### config.mk
export PLATFORM = ihp-sg13g2
export DESIGN_NAME = fsm_timer_responder
export DESIGN_NICKNAME = d
export VERILOG_FILES = /design/src/rtl/fsm_timer_responder.sv
export SDC_FILE = /design/constraint.sdc
export NUM_CORES = 1
export LEC_CHECK = 0
export ABC_AREA = 1
export BUFFER_PORTS_ARGS = -buffer_cell sg13g2_buf_4
export CAP_MARGIN = 20
export CORE_MARGIN = 20
export CORE_UTILIZATION = 30
export DETAILED_ROUTE_END_ITERATION = 10
export PLACE_DENSITY = 0.64
export REMOVE_ABC_BUFFERS = 1
export SLEW_MARGIN = 10
export SYNTH_ARGS = -nofsm -noshare
export SYNTH_HDL_FRONTEND = slang
export SYNTH_SLANG_ARGS = --single-unit
### constraint.sdc
create_clock -name CLK -period 0.85 [get_ports CLK]
set_input_delay 0.1275 -clock CLK [delete_from_list [all_inputs] [get_ports CLK]]
set_output_delay 0.1275 -clock CLK [all_outputs]
set_load 0.01 [all_outputs]
### src/rtl/fsm_timer_responder.sv
// Responder FSM: accepts START, counts DURATION cycles, then holds READY until RESET.
// Moore outputs from registered state/counter; START ignored outside IDLE.
module fsm_timer_responder #(
    parameter int WIDTH = 8
) (
    input  logic             CLK,
    input  logic             N_RESET,
    input  logic             RESET,
    input  logic             START,
    input  logic [WIDTH-1:0] DURATION,
    output logic             READY,
    output logic             BUSY,
    output logic [WIDTH-1:0] REMAIN
);

    typedef enum logic [2:0] {
        S_IDLE = 3'b001,
        S_RUN  = 3'b010,
        S_DONE = 3'b100
    } state_t;

    state_t           r_state;
    state_t           w_state_nxt;
    logic [WIDTH-1:0] r_cnt;
    logic [WIDTH-1:0] w_cnt_nxt;

    always_ff @(posedge CLK or negedge N_RESET) begin
        if (!N_RESET) begin
            r_state <= S_IDLE;
            r_cnt   <= '0;
        end else begin
            r_state <= w_state_nxt;
            r_cnt   <= w_cnt_nxt;
        end
    end

    always_comb begin
        w_state_nxt = r_state;
        w_cnt_nxt   = r_cnt;
        if (RESET) begin
            w_state_nxt = S_IDLE;
            w_cnt_nxt   = '0;
        end else begin
            case (r_state)
                S_IDLE: begin
                    if (START) begin
                        if (DURATION != '0) begin
                            w_state_nxt = S_RUN;
                            w_cnt_nxt   = DURATION;
                        end else begin
                            w_state_nxt = S_DONE;
                            w_cnt_nxt   = '0;
                        end
                    end
                end
                S_RUN: begin
                    // cnt of 0 in RUN is unreachable; retiring it to DONE avoids any wrap
                    if (r_cnt > WIDTH'(1)) begin
                        w_cnt_nxt = r_cnt - WIDTH'(1);
                    end else begin
                        w_state_nxt = S_DONE;
                        w_cnt_nxt   = '0;
                    end
                end
                S_DONE: begin
                    w_state_nxt = S_DONE;
                end
                default: begin
                    w_state_nxt = S_IDLE;
                    w_cnt_nxt   = '0;
                end
            endcase
        end
    end

    assign READY  = (r_state == S_DONE);
    assign BUSY   = (r_state == S_RUN);
    assign REMAIN = r_cnt;

endmodule

==> results of run 1 <==
per-stage QoR:
step | utilization [%] | power [mW] | TNS (ns)
2_1_floorplan | - | 1.47 | -0.347
3_3_place_gp | 46.5 | 1.93 | -0.596
3_5_place_dp | 46.5 | 1.96 | -0.597
4_1_cts | 49.7 | 2.25 | -0.196
5_1_grt | 51.2 | 2.47 | -1.41
6_report | 51.2 | 2.31 | -0.464
final timing paths:
kind	to	cells past startpoint	slack, ns	start
worst min-delay path	REMAIN[7]$_DFFE_PN0P_	3	0.11	DURATION[7]
min in group asynchronous	REMAIN[7]$_DFFE_PN0P_	1	0.17	N_RESET
worst max-delay path	r_state[0]$_DFFE_PN1P_	7	-0.07	r_state[1]$_DFFE_PN0P_
max in group asynchronous	REMAIN[2]$_DFFE_PN0P_	2	0.48	N_RESET
worst min register to register	REMAIN[7]$_DFFE_PN0P_	3	0.38	REMAIN[7]$_DFFE_PN0P_
worst max register to register	r_state[0]$_DFFE_PN1P_	7	-0.07	r_state[1]$_DFFE_PN0P_
synth_stat cells:
library cell,count
nand3_1,4
nor2_2,6
nand2_1,26
nand4_1,4
dfrbpq_1,11
nor4_1,1
a21oi_1,8
inv_2,1
nand2_2,3
nor4_2,1
nor2_1,16
nand2b_1,1
nor3_1,3
inv_1,14
o21ai_1,6
cells by family after synthesis:
| family | share of synthesized area, % |
|---|---|
| simple gates | 42.4 |
| compound gates | 9.76 |
| flops | 41.4 |
| buf+inv | 6.42 |
sequential cells by signal, indices dropped and copies added, names as in the netlist:
name     count
REMAIN       8
r_state      3
power breakdown:
part	switching, mW	internal [mW]	total [mW]
Sequential	0.0749	0.926	1.00
Combinational	0.593	0.521	1.11
Clock	0.122	0.0746	0.197
Total	0.790	1.52	2.31
worst max-delay path, cell delays in order, from the launching register on:
cell      delay, ns
dfrbpq_2       0.21
buf_2          0.08
nor3_2         0.12
nand2_2        0.09
buf_2          0.09
nand2_2        0.04
nor2_2         0.04
o21ai_1        0.11
cell type report:
type,count,share of cell area [%]
Clock buffer,3,1.35
Clock inverter,1,0.269
Inverter,15,4.48
Multi-Input combinational cell,79,37.1
Sequential cell,11,27.2
Timing Repair Buffer,55,29.6
timing repair:
item,4_1_cts,5_1_grt
setup endpoints to repair,12,13
pin swaps,14,12
setup buffers,4,3
gates resized for setup,20,12
per-layer routing:
metal / GRT usage [%] / up-vias / part of all wire (%)
Metal2: 12.0 / 403 / 57
Metal5: 0 / - / 0
Metal3: 6.58 / 20 / 41
Metal1: - / 463 / -
Metal4: 0 / 0 / 2.2
==> reports/metrics.yaml, run 1 <==
status:
  status: "complete, but fails checks"
  violations: "negative setup slack"
grt:
  grt_start_max_net_pins: 9
  grt_pass1_wl_mm: 5.48
  grt_usage_pct: 4.47
  grt_pass1_vias: 909
  grt.overflow.total: 0
  antenna_found_initial: 0
final_layout:
  multi_input_area_um2: 751
  layout_common_cells: "26 x buf_1, 20 x nand2_1, 19 x buf_4"
  area_growth_pct: 55.5
  final_net_count: 177
  seqCellArea_um2: 550
  postLayoutCellArea_mm2: 0.00202
  final_common_cell: "buf_1"
  diodes: 0
  fillerInstances: 242
  stdcell_count: 164
  drive_gt1_share_pct: 41.5
clock_tree:
  cts_sinks: 11
  cts-root-buf: "buf_2"
  cts_max_level: 1
  hold_buffers: 0
  cts_tree: "built"
  cts_buffers: 3
  path_clk_slew_ns: 0.08
  cts_buffer_depth: 2
  clk_latency_ns: 0.17
yosys:
  ys_seq_area_share_pct: 41.4
  syn-instance-count: 105
  synth_top_area_share_pct: 41.4
  ys_ff_latch: 11
  netlist_area_mm2: 0.00130
  yosysTopAreaCell: "dfrbpq_1"
  yosysUniqueCellTypes: 15
  syn_area_per_cell_um2: 12.4
  ys_warn_count: 1
  netlist_top_cells_area: "dfrbpq_1 41%, nand2_1 15%, nor2_1 8.9%, inv_1 5.9%, a21oi_1 5.6%"
sta:
  timing.final.max_slew_violations: 0
  fin_skew_ns: 0.00634
  timing.hold.ws_ns: 0.112
  finalCritPeriodShare_pct: 109
  setup_viol: 12
  timing.final.ws_setup_ns: -0.0738
  maxSlewHeadroom_pct: 91.6
  tightest_slew_ns: 0.212
  drv_fanout: 0
  fmax_mhz: 1080
  rsz0062_at_grt: "yes"
  min_period_ns: 0.924
  hold_viol: 0
placement:
  pre_cts_ws_ns: -0.0986
  portBuffers: 21
  dpl.cell_count: 155
  hpwl_mm: 2.63
  placed_area_mm2: 0.00183
  gp_congestion: 0.501
route:
  firstDrtPassIters: 4
  routed_wl_mm: 3.34
  wirelength_metal2_mm: 1.90
  vias_per_cell: 5.40
  initialDrtViolationCount: 50
  vias: 886
  antenna_left: 0
  drc: 0
  dr_wl_metal4_um: 73
  wl_per_cell_um: 20.4
  metal3_length_mm: 1.36
power_and_ir_drop:
  power_density_mw_per_mm2: 1140
  p_leak_nw: 133
  vdd_drop_max_mv: 22.4
critical_path:
  worst-setup-path-type: "reg -> reg"
  cp-start-kind: "flop"
  critical_path_arrival_ns: 0.95
  path_max_fanout: 4
  endpoint_kind: "flop"
  cp.required_ns: 0.88
hold_path:
  hold_class: "in -> reg"
floorplan:
  die_area_mm2: 0.0112
  die_y_um: 106
  pin_count: 22
  coreArea_mm2: 0.00395
  rows: 16
  n_tap_cell: 0
  start_util_pct: 33.0
  die_w_um: 106
job:
  cap_violations: 0
Note: power is estimated with default switching activity, not from simulation.
==> run 2: changes to the inputs <==
--- a/config.mk
+++ b/config.mk
@@ -6,7 +6,7 @@
 export NUM_CORES = 1
 export LEC_CHECK = 0
 export ABC_AREA = 1
-export BUFFER_PORTS_ARGS = -buffer_cell sg13g2_buf_4
+export BUFFER_PORTS_ARGS = -buffer_cell sg13g2_buf_1
 export CAP_MARGIN = 20
 export CORE_MARGIN = 20
 export CORE_UTILIZATION = 30
==> run 2 against run 1 <==
  * The flow still finishes with violations (negative setup slack)
  * Clock-buffer cell count unchanged
  * Flip-flop and latch count stayed put
  * Worst setup slack lost 0.051 ns
  * Largest cell class unchanged
  * Utilization shrank 0.55 points
  * Global-route usage shrank 0.095 points
  * Die area unchanged
  * Combinational power increased by 12%
  * Design area fell by 1.1%
  * Register-to-register slack worse by 0.05 ns
  * Sequential power about the same
  * Critical path depth up 2
==> reports/metrics.yaml, run 2 (synthesis results as in run 1) <==
status:
  status: "complete, but fails checks"
  violations: "negative setup slack"
floorplan:
  pin_count: 22
  start_util_pct: 33.0
  n_tap_cell: 0
  rows: 16
  coreArea_mm2: 0.00395
  die_y_um: 106
  die_area_mm2: 0.0112
  die_w_um: 106
sta:
  hold_viol: 0
  setup_viol: 12
  finalCritPeriodShare_pct: 115
  timing.final.ws_setup_ns: -0.125
  rsz0062_at_grt: "yes"
  fmax_mhz: 1030
  fin_skew_ns: 0.0105
  timing.final.max_slew_violations: 0
  min_period_ns: 0.975
  setup-tns-final_ns: -1.06
  maxSlewHeadroom_pct: 88.6
  drv_fanout: 0
  tightest_slew_ns: 0.286
critical_path:
  max_stage_delay_ns: 0.21
  path_max_fanout: 8
  cp_cell_sequence: "buf_2 -> nor4_2 -> buf_2 -> nand2_2 -> nand2_2 -> buf_8 -> nor2_2 -> nand2_1 -> nand2_1"
  worstSetupStartpoint: "r_state[1]$_DFFE_PN0P_"
  cp-start-kind: "flop"
  cp.required_ns: 0.90
  crit_slowest_cell: "dfrbpq_2"
  endpoint_kind: "flop"
  critical_path_arrival_ns: 1.03
  r2r_start: "r_state[1]$_DFFE_PN0P_"
  worst-setup-path-type: "reg -> reg"
grt:
  grt.overflow.total: 0
  antenna_found_initial: 0
  grt_start_max_net_pins: 9
  grt_pass1_wl_mm: 5.33
  grt_usage_pct: 4.37
  grt_pass1_vias: 900
power_and_ir_drop:
  p_leak_nw: 130
  power_density_mw_per_mm2: 1210
  vdd_drop_max_mv: 8.06
final_layout:
  fillerInstances: 249
  final_net_count: 186
  final_common_cell: "buf_1"
  largest_reg_flops: 8
  layout_common_cells: "46 x buf_1, 17 x buf_2, 15 x nor2_2, 15 x nand2_1, 14 x nand2_2"
  area_growth_pct: 53.8
  drive_gt1_share_pct: 37.0
  diodes: 0
placement:
  gp_congestion: 0.512
  portBuffers: 21
  pre_cts_ws_ns: -0.106
  hpwl_mm: 2.59
route:
  initialDrtViolationCount: 58
  vias: 886
  vias_per_cell: 5.12
  antenna_left: 0
  firstDrtPassIters: 4
  routed_wl_mm: 3.39
  drc: 0
  wl_per_cell_um: 19.6
clock_tree:
  cts_tree: "built"
  cts_buffer_depth: 2
  cts_buffers: 3
  path_clk_slew_ns: 0.08
  cts_sinks: 11
  hold_buffers: 0
  clk_latency_ns: 0.17
  cts-root-buf: "buf_2"
  cts_max_level: 1
hold_path:
  hold_class: "in -> reg"
  hp-start: "DURATION[0]"
job:
  cap_violations: 0
-- run 2: changes by cell type in the layout (fill, tap and decap cells not counted), sizes merged --
cell	before	now
buf	58	67
-- run 2: power breakdown --
part	switching (mW)	internal [mW]
combinational	0.667	0.571
sequential	0.0635	0.925
clock	0.115	0.0744
-- run 2: worst paths after layout --
check / end / slack (ns) / depth (start not counted)
worst max register to register: REMAIN[7]$_DFFE_PN0P_ / -0.13 / 9
worst max-delay path: REMAIN[7]$_DFFE_PN0P_ / -0.13 / 9
worst min register to register: REMAIN[7]$_DFFE_PN0P_ / 0.38 / 3
worst min-delay path: REMAIN[0]$_DFFE_PN0P_ / 0.12 / 3
min in group asynchronous: REMAIN[3]$_DFFE_PN0P_ / 0.25 / 1
max in group asynchronous: REMAIN[4]$_DFFE_PN0P_ / 0.47 / 2
-- run 2: worst max-delay path, delay by kind of cell (launching register included) --
family        cells  cell delay (ns)
buf+inv           3             0.29
flops             1             0.21
simple gates      6             0.34
-- run 2: repair_timing --
action,in CTS,in global routing
resized for setup,19,27
pin swaps,10,10
setup buffers,10,19
endpoints found under the setup margin,12,13
-- run 2: metal layers --
metal	wire [µm]	part of all wire, %	up-vias	global-route usage [%]
Metal5	0	0	-	0
Metal4	110	3.2	0	0
Metal2	1970	58	378	12.1
Metal1	-	-	485	-
Metal3	1310	39	23	6.21
-- run 2: per-stage QoR --
step / instances / utilization (%) / cell area [µm²] / total power, mW / hold slack [ns]
after floorplan: 105 / - / 1300 / 1.47 / 0.225
after global placement: 156 / 43.4 / 1710 / 1.85 / 0.307
after detailed placement: 156 / 43.4 / 1710 / 1.88 / 0.311
after CTS: 170 / 48.2 / 1900 / 2.24 / 0.128
after global routing: 173 / 50.7 / 2000 / 2.58 / 0.136
final: 173 / 50.7 / 2000 / 2.42 / 0.123
-- run 2: cell type report --
| type | instances | area [µm²] | share of cell area [%] |
|---|---|---|---|
| Clock buffer | 3 | 27.2 | 1.36 |
| Clock inverter | 1 | 5.44 | 0.272 |
| Inverter | 15 | 94.3 | 4.71 |
| Multi-Input combinational cell | 79 | 778 | 38.9 |
| Sequential cell | 11 | 550 | 27.5 |
| Timing Repair Buffer | 64 | 546 | 27.3 |
==> run 3: changes to the inputs <==
--- a/config.mk
+++ b/config.mk
@@ -12,7 +12,6 @@
 export CORE_UTILIZATION = 30
 export DETAILED_ROUTE_END_ITERATION = 10
 export PLACE_DENSITY = 0.64
-export REMOVE_ABC_BUFFERS = 1
 export SLEW_MARGIN = 10
 export SYNTH_ARGS = -nofsm -noshare
 export SYNTH_HDL_FRONTEND = slang
==> run 3 against run 2 <==
  * The flow still finishes with violations (negative setup slack)
  * Via count down 4.5%
  * Flip-flop and latch count is the same
  * Sequential share of layout area up 0.83 points
  * Final cell count shrank 2.9%
  * Critical endpoint is now REMAIN[6]$_DFFE_PN0P_
  * Largest power group unchanged
==> reports/metrics.yaml, run 3 (synthesis results as in run 1) <==
status:
  status: "complete, but fails checks"
  violations: "negative setup slack"
final_layout:
  largest_reg_flops: 8
  postLayoutCellArea_mm2: 0.00194
  multi_input_area_um2: 766
  fillerInstances: 254
  drive_gt1_share_pct: 32.1
  final_common_cell: "buf_1"
  seqCellArea_um2: 548
  layout_common_cells: "47 x buf_1, 17 x nand2_1"
  diodes: 0
  final_net_count: 181
  area_growth_pct: 48.8
critical_path:
  cp-start-kind: "flop"
  path_max_fanout: 5
  path_common_cell: "nand2_1"
  timing.rr.end: "REMAIN[6]$_DFFE_PN0P_"
  critical_path_arrival_ns: 0.98
  r2r_setup_slack_ns: -0.08
  cp.required_ns: 0.90
  worst_r2r_path_depth: 8
  max_stage_delay_ns: 0.21
  worstSetupStartpoint: "REMAIN[1]$_DFFE_PN0P_"
  cp_cell_sequence: "buf_2 -> nor2_2 -> buf_2 -> nand4_1 -> nand2_1 -> nand2_1 -> nand2_1 -> a21oi_2"
  crit_slowest_cell: "dfrbpq_2"
  endpoint_kind: "flop"
  path_buf_inv: 2
  worst-setup-path-type: "reg -> reg"
  r2r_start: "REMAIN[1]$_DFFE_PN0P_"
  cpLargestDelayFamily: "simple AND/OR/NAND/NOR gates"
placement:
  pre_cts_ws_ns: -0.133
  gp_congestion: 0.524
  hpwl_mm: 2.56
  placed_area_mm2: 0.00171
  portBuffers: 21
floorplan:
  start_util_pct: 33.0
  pin_count: 22
  die_w_um: 106
  rows: 16
  die_y_um: 106
  coreArea_mm2: 0.00395
  die_area_mm2: 0.0112
  n_tap_cell: 0
route:
  vias: 846
  drc: 0
  vias_per_cell: 5.04
  antenna_left: 0
  routed_wl_mm: 3.10
  firstDrtPassIters: 4
  wl_per_cell_um: 18.4
  initialDrtViolationCount: 35
hold_path:
  hold_class: "in -> reg"
  hold_depth: 3
  min_to: "REMAIN[7]$_DFFE_PN0P_"
  hp-start: "DURATION[7]"
power_and_ir_drop:
  finalPower_mw: 2.22
  power_density_mw_per_mm2: 1150
  vdd_drop_max_mv: 14.5
  p_leak_nw: 133
sta:
  timing.final.max_slew_violations: 0
  fmax_mhz: 1070
  finalCritPeriodShare_pct: 110
  maxSlewHeadroom_pct: 91.9
  min_period_ns: 0.931
  fin_skew_ns: 0.0103
  drv_fanout: 0
  setup_viol: 11
  timing.final.ws_setup_ns: -0.0813
  hold_viol: 0
  rsz0062_at_grt: "yes"
  tightest_slew_ns: 0.204
grt:
  antenna_found_initial: 0
  grt.overflow.total: 0
  grt_start_max_net_pins: 9
  grt_pass1_vias: 854
  grt_usage_pct: 3.97
  grt_pass1_wl_mm: 4.82
clock_tree:
  path_clk_slew_ns: 0.07
  cts_tree: "built"
  cts_buffers: 3
  cts_sinks: 11
  cts_buffer_depth: 2
  cts_max_level: 1
  cts-root-buf: "buf_2"
  hold_buffers: 0
  clk_latency_ns: 0.17
yosys:
  syn-num-nets: 117
job:
  cap_violations: 0
run 3: cell count changes in the layout (fill, tap and decap cells not counted), sizes merged:
| cell | before | now |
|---|---|---|
| buf | 67 | 62 |
run 3: repair_timing:
action / 4_1_cts / 5_1_grt
gates resized for setup: 16 / 21
pin swaps: 7 / 18
endpoints found under the setup margin: 12 / 13
setup buffers: 6 / 4
run 3: cell type report:
| type | instances | area share [%] |
|---|---|---|
| clock buffers | 3 | 1.41 |
| clock inverters | 1 | 0.281 |
| inverters | 15 | 4.97 |
| multi-input cells | 79 | 39.6 |
| flip-flops and latches | 11 | 28.3 |
| repair buffers | 59 | 25.5 |
run 3: where the power goes:
group          total (mW)  switching (mW)  internal (mW)
clock network       0.188           0.113         0.0743
registers           0.993          0.0697          0.924
logic                1.04           0.588          0.451
run 3: per-stage QoR:
step	util, %	std cells	setup TNS, ns	hold slack, ns
after floorplan	-	105	-0.0171	0.225
after global placement	43.2	155	-0.423	0.304
after detailed placement	43.2	155	-0.641	0.313
after CTS	46.5	165	-0.703	0.126
after global routing	49.0	168	-1.29	0.124
final	49.0	168	-0.624	0.119
run 3: metal layers:
layer / track usage [%] / vias to the layer above / part of all wire (%) / routed length, µm
Metal4: 0 / 0 / 1.0 / 32
Metal5: 0 / - / 0 / 0
Metal1: - / 473 / - / -
Metal3: 6.94 / 10 / 51 / 1580
Metal2: 9.18 / 363 / 48 / 1490
run 3: how the worst max path moves through the flow:
stage | to | slack, ns | cells after the start
6_report | REMAIN[6]$_DFFE_PN0P_ | -0.08 | 8
5_1_grt | REMAIN[0]$_DFFE_PN0P_ | -0.13 | 8
4_1_cts | REMAIN[7]$_DFFE_PN0P_ | -0.07 | 9
3_5_place_dp | REMAIN[5]$_DFFE_PN0P_ | -0.13 | 7
3_3_place_gp | REMAIN[7]$_DFFE_PN0P_ | -0.07 | 8
2_1_floorplan | REMAIN[7]$_DFFE_PN0P_ | -0.005 | 6
run 3: worst reg2reg max path, stage by stage, from the launching register on:
cell,delay (ns)
dfrbpq_2,0.21
buf_2,0.08
nor2_2,0.08
buf_2,0.12
nand4_1,0.12
nand2_1,0.05
nand2_1,0.05
nand2_1,0.05
a21oi_2,0.06
